## config.mk

```make
export PLATFORM = asap7
export DESIGN_NAME = toggle_edge_tracker
export DESIGN_NICKNAME = d
export VERILOG_FILES = /design/src/rtl/toggle_edge_tracker.sv
export SDC_FILE = /design/constraint.sdc
export NUM_CORES = 1
export LEC_CHECK = 0
export ABC_AREA = 1
export BUFFER_PORTS_ARGS = -buffer_cell BUFx2_ASAP7_75t_R
export CAP_MARGIN = 20
export CORE_AREA = 1 1 8.2 7.7
export CORNER = TC
export DETAILED_ROUTE_END_ITERATION = 12
export DIE_AREA = 0 0 9.2 8.7
export GPL_ROUTABILITY_DRIVEN = 0
export PLACE_DENSITY = 0.89
export SLEW_MARGIN = 20
export SYNTH_ARGS = -nofsm -noshare
export SYNTH_HDL_FRONTEND = slang
export SYNTH_SLANG_ARGS = --single-unit
```

## constraint.sdc

```tcl
# times in ps, capacitances in fF
create_clock -name clock -period 830 [get_ports clock]
set_input_delay 124.5 -clock clock [delete_from_list [all_inputs] [get_ports clock]]
set_output_delay 124.5 -clock clock [all_outputs]
set_load 0.5 [all_outputs]
```

## src/rtl/toggle_edge_tracker.sv

```systemverilog
// Per-bit toggle tracker: pulses valid[i] once bit i has both risen and fallen.
// Optional build macro TOGGLE_STICKY_EN: each bit reports only its first toggle.
module toggle_edge_tracker #(
   parameter  int WIDTH = 7,
   localparam int CNT_W = $clog2(WIDTH + 1)
) (
   input  logic             clock,
   input  logic             reset,
   input  logic [WIDTH-1:0] sig,
   input  logic             en,
   input  logic             clear,
   output logic [WIDTH-1:0] valid,
   output logic [CNT_W-1:0] covered_cnt,
   output logic             all_covered,
   output logic             dbg_state
);

   // valid has no ready: each bit is a fire-and-forget one-cycle pulse that the
   // downstream module must take in the cycle it is high.
   typedef enum logic [0:0] {
      INIT  = 1'b0,
      ARMED = 1'b1
   } state_t;

   state_t           state;
   logic [WIDTH-1:0] prev;
   logic [WIDTH-1:0] rise_seen;
   logic [WIDTH-1:0] fall_seen;
   logic [WIDTH-1:0] reported;

   logic [WIDTH-1:0] rise;
   logic [WIDTH-1:0] fall;
   logic [WIDTH-1:0] r_acc;
   logic [WIDTH-1:0] f_acc;
   logic [WIDTH-1:0] done;
   logic [WIDTH-1:0] pulse;
   logic [WIDTH-1:0] keep_mask;
   logic [WIDTH-1:0] first_hit;
   logic [CNT_W-1:0] cnt_next;

   function automatic logic [CNT_W-1:0] popcount(input logic [WIDTH-1:0] v);
      logic [CNT_W-1:0] n;
      n = '0;
      for (int i = 0; i < WIDTH; i++) begin
         n = n + CNT_W'(v[i]);
      end
      return n;
   endfunction

   always_comb begin
      rise      = ~prev & sig;
      fall      = prev & ~sig;
      r_acc     = rise_seen | rise;
      f_acc     = fall_seen | fall;
      done      = r_acc & f_acc;
      first_hit = done & ~reported;
`ifdef TOGGLE_STICKY_EN
      // Bits that already reported stay silent and keep no partial history.
      pulse     = first_hit;
      keep_mask = ~done & ~reported;
`else
      pulse     = done;
      keep_mask = ~done;
`endif
      cnt_next  = covered_cnt + popcount(first_hit);
   end

   always_ff @(posedge clock) begin
      if (reset || clear) begin
         state       <= INIT;
         prev        <= '0;
         rise_seen   <= '0;
         fall_seen   <= '0;
         reported    <= '0;
         valid       <= '0;
         covered_cnt <= '0;
         all_covered <= 1'b0;
      end else begin
         valid <= '0;
         if (en) begin
            case (state)
               INIT: begin
                  prev  <= sig;
                  state <= ARMED;
               end
               ARMED: begin
                  valid       <= pulse;
                  rise_seen   <= r_acc & keep_mask;
                  fall_seen   <= f_acc & keep_mask;
                  reported    <= reported | done;
                  covered_cnt <= cnt_next;
                  all_covered <= (cnt_next == CNT_W'(WIDTH));
                  prev        <= sig;
               end
               default: state <= INIT;
            endcase
         end
      end
   end

   assign dbg_state = state;

endmodule

```

Word level (Yosys, flattened, before mapping)
Index checks and enable logic that the tools add are counted.
{ "word_totals": {"regBits": 40, "in_bits": 11, "output_inout_bits": 12, "word_cells": 34} }
{ "op_classes": {"add_sub_neg": 7, "eq_ne": 1, "bitwise_logic": 15, "reduce_logical": 3} }
{ "ops": {"columns": ["cell", "count"], "rows": [
  ["AND 7 bit", 6],
  ["NOT 7 bit", 4],
  ["bitwise OR 7 bit", 3],
  ["adder 3 x 1 -> 3 bit", 4],
  ["adder 2 x 1 -> 3 bit", 1],
  ["adder 3 bit", 1],
  ["equality test 3 bit, second input constant", 1],
  ["OR reduction 3 bit", 1],
  ["adder 1 x 1 -> 2 bit", 1],
  ["NOT 1 bit", 2],
  ["AND reduction 2 bit", 1],
  ["logical OR 1 bit", 1]
]} }

Depth between registers and ports, before layout
Gate-level depths: netlist of run 1.
{ "logic_depth": {"word_depth": 13, "depth_mapped": 16, "depth_no_buf": 16} }

Worst setup path before layout of run 1
Ideal clock, no wire load.
{ "synth_timing": {"kind": "input to register", "startpoint": "in sig[2]", "endpoint": "reg covered_cnt[2]", "setup_ps": 17.3, "arrival_ps": 591.5, "required_ps": 812.7, "slack_ps": 221.1, "path_stages": 15, "path_buffers": 0, "path_cell_list": "INVx1 AO21x1 NAND2x1 OR2x2 FAx1 INVx1 FAx1 FAx1 NOR2x1 FAx1 XOR2x2 AND2x2 NOR2x1 AO21x1 AND2x2"} }
{ "synth_via": {"elab_chain_len": 11, "elab_cells_between_ends": 13, "cone_classes": "add/sub: 6; bitwise: 7"} }
{ "synth_lines": {"columns": ["element", "line_no", "source"], "rows": [
  ["start, declared", "9", "input logic [WIDTH-1:0] sig,"],
  ["NOT 7 bit", "52", "fall = prev & ~sig;"],
  ["AND 7 bit", "52", null],
  ["bitwise OR 7 bit", "54", "f_acc = fall_seen | fall;"],
  ["AND 7 bit (*)", "55", "done = r_acc & f_acc;"],
  ["AND 7 bit (*)", "56", "first_hit = done & ~reported;"],
  ["adder 2 x 1 -> 3 bit (*)", "45", "n = n + CNT_W'(v[i]);"],
  ["adder 3 x 1 -> 3 bit (*) (4 in series)", "45", null],
  ["adder 3 bit (*)", "65", "cnt_next = covered_cnt + popcount(first_hit);"],
  ["end signal, assigned", "91", "covered_cnt <= cnt_next;"],
  ["end, declared", "13", "output logic [CNT_W-1:0] covered_cnt,"]
]} }
Mark *: on every way between the ends. The rest lies on a longest branch, timed or not.
A chain may end at the register's enable or synchronous reset.

Worst setup path in the final report of run 1
Ends and elaborated chain as after synthesis.

==> results by group, run 1 <==
Worst setup path
  – Worst Path Max Fanout: 4
  – Crit path DAT: 640 ps
  – Worst r2r src: prev[2]$_SDFFE_PP0P_
  – CP Launch Type: input pin
  – R2R Path End: covered_cnt[2]$_SDFFE_PP0P_
  – CP required: 873 ps
  – R2r worst-path depth: 15
  – Kind of critical path: input pin to register
  – Critical Path End Type: register
  – FF-to-FF setup slack: 256 ps

Synth
  – Post-synthesis async set-or-reset flop share: 0%
  – Top cell type's share of synthesized area: 42.3%
  – Synth Instances: 219
  – Sequential element share of the synthesized area: 42.3%
  – Post-synth top cells: INVx1, DFFHQNx1, AO21x1
  – Most frequent cell after synthesis: INVx1
  – Post-Syn Area per Cell: 0.126 µm²
  – Number of distinct library cells after synthesis: 24
  – Top cells by area, synth: DFFHQNx1, OA21x2, INVx1
  – Top FF cell, synth: DFFHQNx1
  – Post-synth top area cell: DFFHQNx1
  – Synthesized flop and latch total: 40
  – Yosys warnings: 1
  – Post-synthesis cell area: 27.6 µm²
  – Syn nets: 234

Clocking
  – Later-pin clock latency in the skew report: 56 ps
  – CTS clk-pin slew, worst paths: 41 ps
  – CTS Hold Bufs: 0
  – H-tree depth: 2
  – Root Buffer Master: BUFx2
  – Clock Tree Buf Depth: 2
  – Post-cts sizing count: 0
  – TritonCTS clock tree: done
  – CTS Buf Count: 5
  – # Post-CTS Setup Buffers: 0
  – CTS sink count: 40

Die
  – Cell Rows: 24
  – Core area: 46.2 µm²
  – Die width: 9.20 µm
  – Starting Density: 59.8%
  – Die ar.: 80.0 µm²
  – Die height: 8.70 µm
  – Top Ports: 23

STA
  – FMAX: 1.68 GHz
  – Post-route minimum period: 597 ps
  – Setup TNS: 0 ps
  – Final setup viols: 0
  – Tcrit/Tclk final: 71.9%
  – Worst Tran Pin Value: 110 ps
  – Endpoints failing hold: 0
  – Fin. max-slew vios: 0
  – Clock Skew: 5.62 ps
  – Rel. slew slack: 65.6%
  – Hold Worst Slack: 64.0 ps
  – Unrepaired setup endpoints after global routing: false

Final layout
  – Nets@finish: 255
  – Ant diodes: 0
  – Area growth syn-to-layout: 11.8%
  – Share of layout cells above drive strength 1: 33.2%

Power
  – P per Cell Area: 3470 nW/µm²
  – Power Total: 107 µW
  – P_leak: 0.0287 µW
  – VDD IR max: 934 µV

Placement
  – Final HPWL DP: 314 µm
  – # port buffers: 22

Drt
  – Residual DRC: 0
  – Total number of vias: 1772
  – Detailed Routing Iterations Pass 1: 2
  – DR WL M3: 198 µm
  – Total wire length: 425 µm
  – M4 routed WL: 36 µm
  – WL/cell: 1.47 µm
  – Routed Antenna Nets: 0
  – Iteration-0 DRC count of the detailed router: 43
  – Vias/cell: 6.13
  – WL M2: 174 µm

GRT
  – M2 global-route usage: 15.3%
  – M3 usage in global routing: 13.1%
  – First-pass GRT wire length: 709 µm
  – Grt ovf: 0
  – Busiest layer in global routing: M2
  – Global Route M4 Usage: 2.22%
  – Pin count of the biggest net entering global routing: 29
  – Total GRT Usage: 6.85%
  – Number of global-route vias before repair: 1653

Hold path
  – Hold path cells: 2
  – Hold Path Origin: reported[2]$_SDFFE_PP0P_
  – Hold path endpoint: reported[2]$_SDFFE_PP0P_
  – Tightest Hold Check Type: register to register

Status
  – Outcome: complete, no violations

Run
  – MaxCap Viol Count: 0
[area by class of cell]
cell class	instances	area [µm²]
repair buffers	22	1.60
well taps	48	1.40
clock buffers	6	0.802
multi-input cells	125	13.1
fillers	246	15.3
inverters	46	2.07
flip-flops and latches	40	11.7
clock inverters	2	0.190
[layout by cell type (no fill, tap or decap)]
master,count
AND3x1,3
OR2x2,2
MAJx2,1
INVx3,2
OA21x2,20
INVx1,43
OA211x2,13
NAND3x1,2
FAx1,4
BUFx2,27
INVx2,2
AO21x1,21
DFFHQNx1,40
AND2x4,1
OAI21x1,7
INVx6,1
NOR2x2,2
BUFx24,1
XOR2x2,3
OR3x1,7
AOI21x1,9
NAND2x1,11
NOR2x1,14
AND2x2,5
[how the worst max path moves through the flow]
stage | start | endpoint
floorplan | sig[2] | covered_cnt[2]$_SDFFE_PP0P_
global placement | sig[2] | covered_cnt[2]$_SDFFE_PP0P_
detailed placement | sig[2] | covered_cnt[2]$_SDFFE_PP0P_
CTS | sig[2] | covered_cnt[2]$_SDFFE_PP0P_
global route | sig[2] | covered_cnt[2]$_SDFFE_PP0P_
finish | sig[2] | covered_cnt[2]$_SDFFE_PP0P_
[cell families after synthesis]
kind of cell    after synthesis  synth area share, %
compound gates               70                 26.3
flops                        40                 42.3
simple gates                 47                 16.1
fa+ha+maj                     5                 3.43
buf+inv                      54                 10.2
xor+xnor                      3                 1.74
[where the power goes]
group          internal (µW)  leakage, µW  switching, µW
logic                   3.50       0.0186           5.54
clock network           19.4      0.00129           21.0
registers               57.2      0.00879          0.495
total                   80.2       0.0287           27.0
[critical path, cell delays in order]
cell and delay [ps]:
BUFx2 17, INVx1 13, AO21x1 26, NAND2x1 16, OR2x2 29, FAx1 72, INVx1 19, FAx1 74
FAx1 77, NOR2x1 31, FAx1 30, XOR2x2 34, AND2x2 22, NOR2x1 15, AO21x1 19, AND2x2 20
[state kept, by name, indices dropped and copies added, names as in the netlist]
name / cells
all_covered: 1
prev: 7
dbg_state: 1
reported: 7
valid: 7
rise_seen: 7
covered_cnt: 3
fall_seen: 7
[stage by stage]
| step | cell area (µm²) | util (%) | setup slack, ps | cells |
|---|---|---|---|---|
| 2_1_floorplan | 27.6 | - | 221 | 219 |
| 3_3_place_gp | 29.9 | 64.6 | 186 | 281 |
| 3_5_place_dp | 29.9 | 64.6 | 172 | 281 |
| 4_1_cts | 30.9 | 66.8 | 236 | 289 |
| 5_1_grt | 30.9 | 66.8 | 213 | 289 |
| 6_report | 30.9 | 66.8 | 233 | 289 |
[routing by layer]
metal | vias up | part of all wire, %
M1 | 732 | -
M2 | 934 | 41
M3 | 85 | 47
M4 | 21 | 8.5
M5 | 0 | 3.8
M6 | 0 | 0
M7 | - | 0
Power figures use the tool's default switching activity.
==> inputs of run 2 (changes only) <==
Settings changed: CORE_AREA 1 1 8.2 7.7 to 1 1 8.8 8.3, DIE_AREA 0 0 9.2 8.7 to 0 0 9.8 9.3, PLACE_DENSITY 0.89 to 0.81.
Clock period 830 ps to 480 ps, I/O delays scaled along.
==> results by group, run 2 (synthesized netlist as in run 1, its figures left out) <==
Power
  – P per Cell Area: 5200 nW/µm²
  – P_leak: 0.0324 µW
  – VDD IR max: 1300 µV

Die
  – Starting Density: 50.9%
  – Die width: 9.80 µm
  – Cell Rows: 26
  – Top Ports: 23
  – Die ar.: 91.1 µm²
  – Core area: 54.2 µm²
  – Die height: 9.30 µm

GRT
  – Global Route M4 Usage: 2.37%
  – Number of global-route vias before repair: 1770
  – Busiest layer in global routing: M2
  – Grt ovf: 0
  – M2 global-route usage: 13.8%
  – Total GRT Usage: 6.14%
  – First-pass GRT wire length: 734 µm
  – Pin count of the biggest net entering global routing: 29
  – M3 usage in global routing: 12.0%

Final layout
  – Commonest non-fill, non-tap cell in the layout: DFFHQNx1
  – Ant diodes: 0
  – Most frequent cells in the layout: DFFHQNx1, INVx1, BUFx2
  – Area growth syn-to-layout: 18.4%
  – Layout filler cell count: 272
  – Final Core Density: 60.3%
  – Share of layout cells above drive strength 1: 40.5%
  – Nets@finish: 276

STA
  – Final WS setup: -43.3 ps
  – Tcrit/Tclk final: 109%
  – Clock Skew: 5.45 ps
  – Final setup viols: 3
  – Post-route minimum period: 523 ps
  – Endpoints failing hold: 0
  – FMAX: 1.91 GHz
  – Worst Tran Pin Value: 109 ps
  – Fin. max-slew vios: 0
  – Unrepaired setup endpoints after global routing: true
  – Rel. slew slack: 66.1%
  – Setup TNS: -81.1 ps

Drt
  – WL M2: 177 µm
  – Residual DRC: 0
  – DR WL M3: 198 µm
  – Total wire length: 427 µm
  – Vias/cell: 5.77
  – WL/cell: 1.36 µm
  – Detailed Routing Iterations Pass 1: 5
  – Iteration-0 DRC count of the detailed router: 36
  – Total number of vias: 1812
  – Routed Antenna Nets: 0
  – M4 routed WL: 39 µm

Worst setup path
  – Worst Path Max Fanout: 4
  – CP required: 522 ps
  – Buf/Inv on CP: 4
  – Crit path cell chain: INVx2, AO21x1, NAND2x1, OR2x2, FAx1, INVx1, FAx1, BUFx3, FAx1, BUFx3, NOR2x2, FAx1, XOR2x2, OAI21x1, NOR2x1, AO21x1, AND2x2
  – Critical path's slowest cell: FAx1
  – Kind of critical path: register to register
  – CP delay by family, top: adder cells
  – Worst path max stage delay: 66 ps
  – CP Launch Type: register
  – Crit path top cell by count: FAx1
  – Critical Path End Type: register
  – Crit path DAT: 565 ps

Placement
  – Final HPWL DP: 317 µm
  – Pre-CTS WS: -112 ps
  – # port buffers: 22

Clocking
  – CTS Hold Bufs: 0
  – Clock Tree Buf Depth: 2
  – H-tree depth: 2
  – TritonCTS clock tree: done
  – Root Buffer Master: BUFx2
  – CTS sink count: 40
  – Later-pin clock latency in the skew report: 54 ps
  – CTS Buf Count: 5
  – CTS clk-pin slew, worst paths: 38 ps

Status
  – Failing checks: negative setup slack
  – Outcome: finished, violations left

Run
  – MaxCap Viol Count: 0

Hold path
  – Tightest Hold Check Type: input pin to register
## run 2: power breakdown
| group | internal [µW] | leakage [µW] | switching [µW] | total, µW |
|---|---|---|---|---|
| combinational | 7.79 | 0.0229 | 10.3 | 18.1 |
| sequential | 99.0 | 0.00879 | 0.859 | 99.9 |
| clock | 19.0 | 0.000691 | 32.9 | 51.9 |
## run 2: per-stage QoR
| step | cells | total power [µW] | cell area (µm²) | hold slack [ps] |
|---|---|---|---|---|
| after floorplan | 219 | 117 | 27.7 | 63.2 |
| after CTS | 313 | 170 | 32.6 | 35.7 |
| after detailed placement | 300 | 122 | 31.4 | 65.4 |
| after global placement | 300 | 122 | 31.4 | 65.6 |
| final | 314 | 170 | 32.7 | 36.0 |
| after global routing | 314 | 173 | 32.7 | 33.2 |
## run 2: area by class of cell
type                    count  area (µm²)  area share, %
repair buffers             43        3.44           10.5
clock buffers               7       0.598           1.83
clock inverters             1      0.0729          0.223
inverters                  46        2.22           6.78
flip-flops and latches     40        11.7           35.7
well taps                  52        1.52           4.64
multi-input cells         125        13.2           40.3
## run 2: layer usage
layer / vias to the layer above / part of all wire [%]
M7: - / 0
M6: 0 / 0
M5: 0 / 2.6
M4: 15 / 9.1
M3: 89 / 46
M2: 934 / 41
M1: 774 / -
## run 2: worst reg2reg max path: cells and delay by family (launching register included)
kind / cells / stage delay [ps]
buffers and inverters: 4 / 86
xor gates and xnor gates: 1 / 40
DFF: 1 / 60
AOI/OAI and AO/OA: 3 / 53
adders and majority gates: 4 / 179
and+or+nand+nor: 5 / 92
## run 2: path summary, 6_finish.rpt
kind / end / cells after the start / startpoint / slack, ps
setup / recovery: covered_cnt[2]$_SDFFE_PP0P_ / 17 / prev[2]$_SDFFE_PP0P_ / -43
hold / removal: prev[2]$_SDFFE_PP0P_ / 2 / sig[2] / 36
hold reg to reg: reported[4]$_SDFFE_PP0P_ / 2 / reported[4]$_SDFFE_PP0P_ / 65
setup reg to reg: covered_cnt[2]$_SDFFE_PP0P_ / 17 / prev[2]$_SDFFE_PP0P_ / -43
## run 2: timing repair
item | 4_1_cts | 5_1_grt
setup endpoints to repair | 4 | 4
setup buffers | 5 | 1
pin swaps | 8 | 10
gates resized for setup | 2 | 1
==> inputs of run 3 (changes only) <==
Settings changed: SETUP_SLACK_MARGIN from default to 50.0.
==> results by group, run 3 (synthesized netlist as in run 1, its figures left out) <==
Final layout
  – Sequential cell area: 11.7 µm²
  – Layout filler cell count: 281
  – Most frequent cells in the layout: DFFHQNx1, INVx1, BUFx2
  – Area growth syn-to-layout: 19.3%
  – Final instance area: 32.9 µm²
  – Nets@finish: 279
  – Commonest non-fill, non-tap cell in the layout: DFFHQNx1
  – Ant diodes: 0
  – Share of layout cells above drive strength 1: 41.1%
  – Multi-input gate area: 13.2 µm²
  – Final Core Density: 60.8%

Hold path
  – Tightest Hold Check Type: input pin to register
  – Hold Path Origin: sig[2]
  – Hold path cells: 2
  – Hold path endpoint: prev[2]$_SDFFE_PP0P_

Die
  – Top Ports: 23
  – Die ar.: 91.1 µm²
  – Starting Density: 50.9%
  – Die width: 9.80 µm
  – Cell Rows: 26
  – Die height: 9.30 µm
  – Core area: 54.2 µm²

Power
  – P_leak: 0.0329 µW
  – VDD IR max: 1380 µV
  – P per Cell Area: 5140 nW/µm²

Drt
  – Total number of vias: 1851
  – WL/cell: 1.39 µm
  – Iteration-0 DRC count of the detailed router: 58
  – Detailed Routing Iterations Pass 1: 2
  – Routed Antenna Nets: 0
  – Residual DRC: 0
  – Total wire length: 441 µm
  – Vias/cell: 5.84

Worst setup path
  – Critical Path End Type: register
  – Kind of critical path: register to register
  – R2r worst-path depth: 17
  – FF-to-FF setup slack: -45 ps
  – CP Launch Type: register
  – Worst Path Max Fanout: 4
  – CP required: 523 ps
  – Crit path cell chain: INVx2, AO21x1, NAND2x1, OR2x2, FAx1, INVx1, FAx1, BUFx3, FAx1, BUFx3, NOR2x2, FAx1, XOR2x2, AND2x2, NOR2x1, AO21x1, AND2x2
  – Crit path DAT: 568 ps
  – Crit path top cell by count: FAx1
  – Critical path's slowest cell: FAx1
  – Worst r2r src: prev[2]$_SDFFE_PP0P_
  – Worst path max stage delay: 66 ps
  – R2R Path End: covered_cnt[2]$_SDFFE_PP0P_

STA
  – Clock Skew: 5.67 ps
  – Final setup viols: 3
  – Unrepaired setup endpoints after global routing: true
  – Worst Tran Pin Value: 104 ps
  – Endpoints failing hold: 0
  – FMAX: 1.90 GHz
  – Rel. slew slack: 67.4%
  – Final WS setup: -44.9 ps
  – Post-route minimum period: 525 ps
  – Tcrit/Tclk final: 109%
  – Hold Worst Slack: 34.2 ps
  – Fin. max-slew vios: 0

GRT
  – Grt ovf: 0
  – Total GRT Usage: 6.21%
  – Pin count of the biggest net entering global routing: 29
  – Number of global-route vias before repair: 1773
  – First-pass GRT wire length: 741 µm

Clocking
  – CTS sink count: 40
  – CTS Hold Bufs: 0
  – TritonCTS clock tree: done
  – H-tree depth: 2
  – Later-pin clock latency in the skew report: 55 ps
  – Clock Tree Buf Depth: 2
  – Root Buffer Master: BUFx2
  – CTS clk-pin slew, worst paths: 40 ps
  – CTS Buf Count: 5

Placement
  – Final HPWL DP: 317 µm
  – DP Area: 31.1 µm²
  – # port buffers: 22

Run
  – MaxCap Viol Count: 0

Status
  – Outcome: finished, violations left
  – Failing checks: negative setup slack
-- run 3: per-stage QoR --
stage | worst slack (ps) | total power [µW] | std cells | TNS (ps)
CTS | -42.2 | 170 | 313 | -77.1
detailed placement | -122 | 121 | 297 | -328
global placement | -108 | 121 | 297 | -282
global route | -69.5 | 174 | 317 | -163
finish | -44.9 | 169 | 317 | -83.1
floorplan | -69.6 | 117 | 219 | -153
-- run 3: cell type report --
type	instances	area share [%]
well taps	52	4.60
inverters	46	6.73
clock inverters	2	0.531
flip-flops and latches	40	35.4
multi-input cells	125	40.0
repair buffers	46	11.2
clock buffers	6	1.46
-- run 3: how the worst max path moves through the flow --
stage | start | to | cells past startpoint
floorplan | sig[0] | covered_cnt[2]$_SDFFE_PP0P_ | 15
global route | prev[2]$_SDFFE_PP0P_ | covered_cnt[2]$_SDFFE_PP0P_ | 17
finish | prev[2]$_SDFFE_PP0P_ | covered_cnt[2]$_SDFFE_PP0P_ | 17
global placement | sig[0] | covered_cnt[2]$_SDFFE_PP0P_ | 17
CTS | prev[2]$_SDFFE_PP0P_ | covered_cnt[2]$_SDFFE_PP0P_ | 17
detailed placement | sig[0] | covered_cnt[2]$_SDFFE_PP0P_ | 17
-- run 3: worst max-delay path: cells and delay by family (launching register included) --
| kind | cells | cell delay (ps) |
|---|---|---|
| flops | 1 | 60 |
| buf+inv | 4 | 86 |
| fa+ha+maj | 4 | 178 |
| xor+xnor | 1 | 34 |
| compound gates | 2 | 43 |
| simple gates | 6 | 110 |
-- run 3: routing by layer --
| metal | up-vias | GRT usage, % | routed length [µm] |
|---|---|---|---|
| M7 | - | 0 | 0 |
| M6 | 0 | 0 | 0 |
| M5 | 0 | 1.54 | 7 |
| M4 | 12 | 2.55 | 34 |
| M3 | 72 | 11.9 | 212 |
| M2 | 987 | 14.2 | 187 |
| M1 | 780 | - | - |
-- run 3: where the power goes --
part           internal (µW)  switching [µW]  leakage [µW]  total [µW]
Clock                   16.7            34.5      0.000682        51.1
Combinational           7.96            10.4        0.0235        18.4
Sequential              99.0           0.894       0.00879        99.9
Total                    124            45.8        0.0329         169
-- run 3: what timing repair did --
item                       in CTS  in global routing
pin swaps                       9                  1
gates resized for setup         2                  1
setup buffers                   8                  4
setup endpoints to repair       4                  4
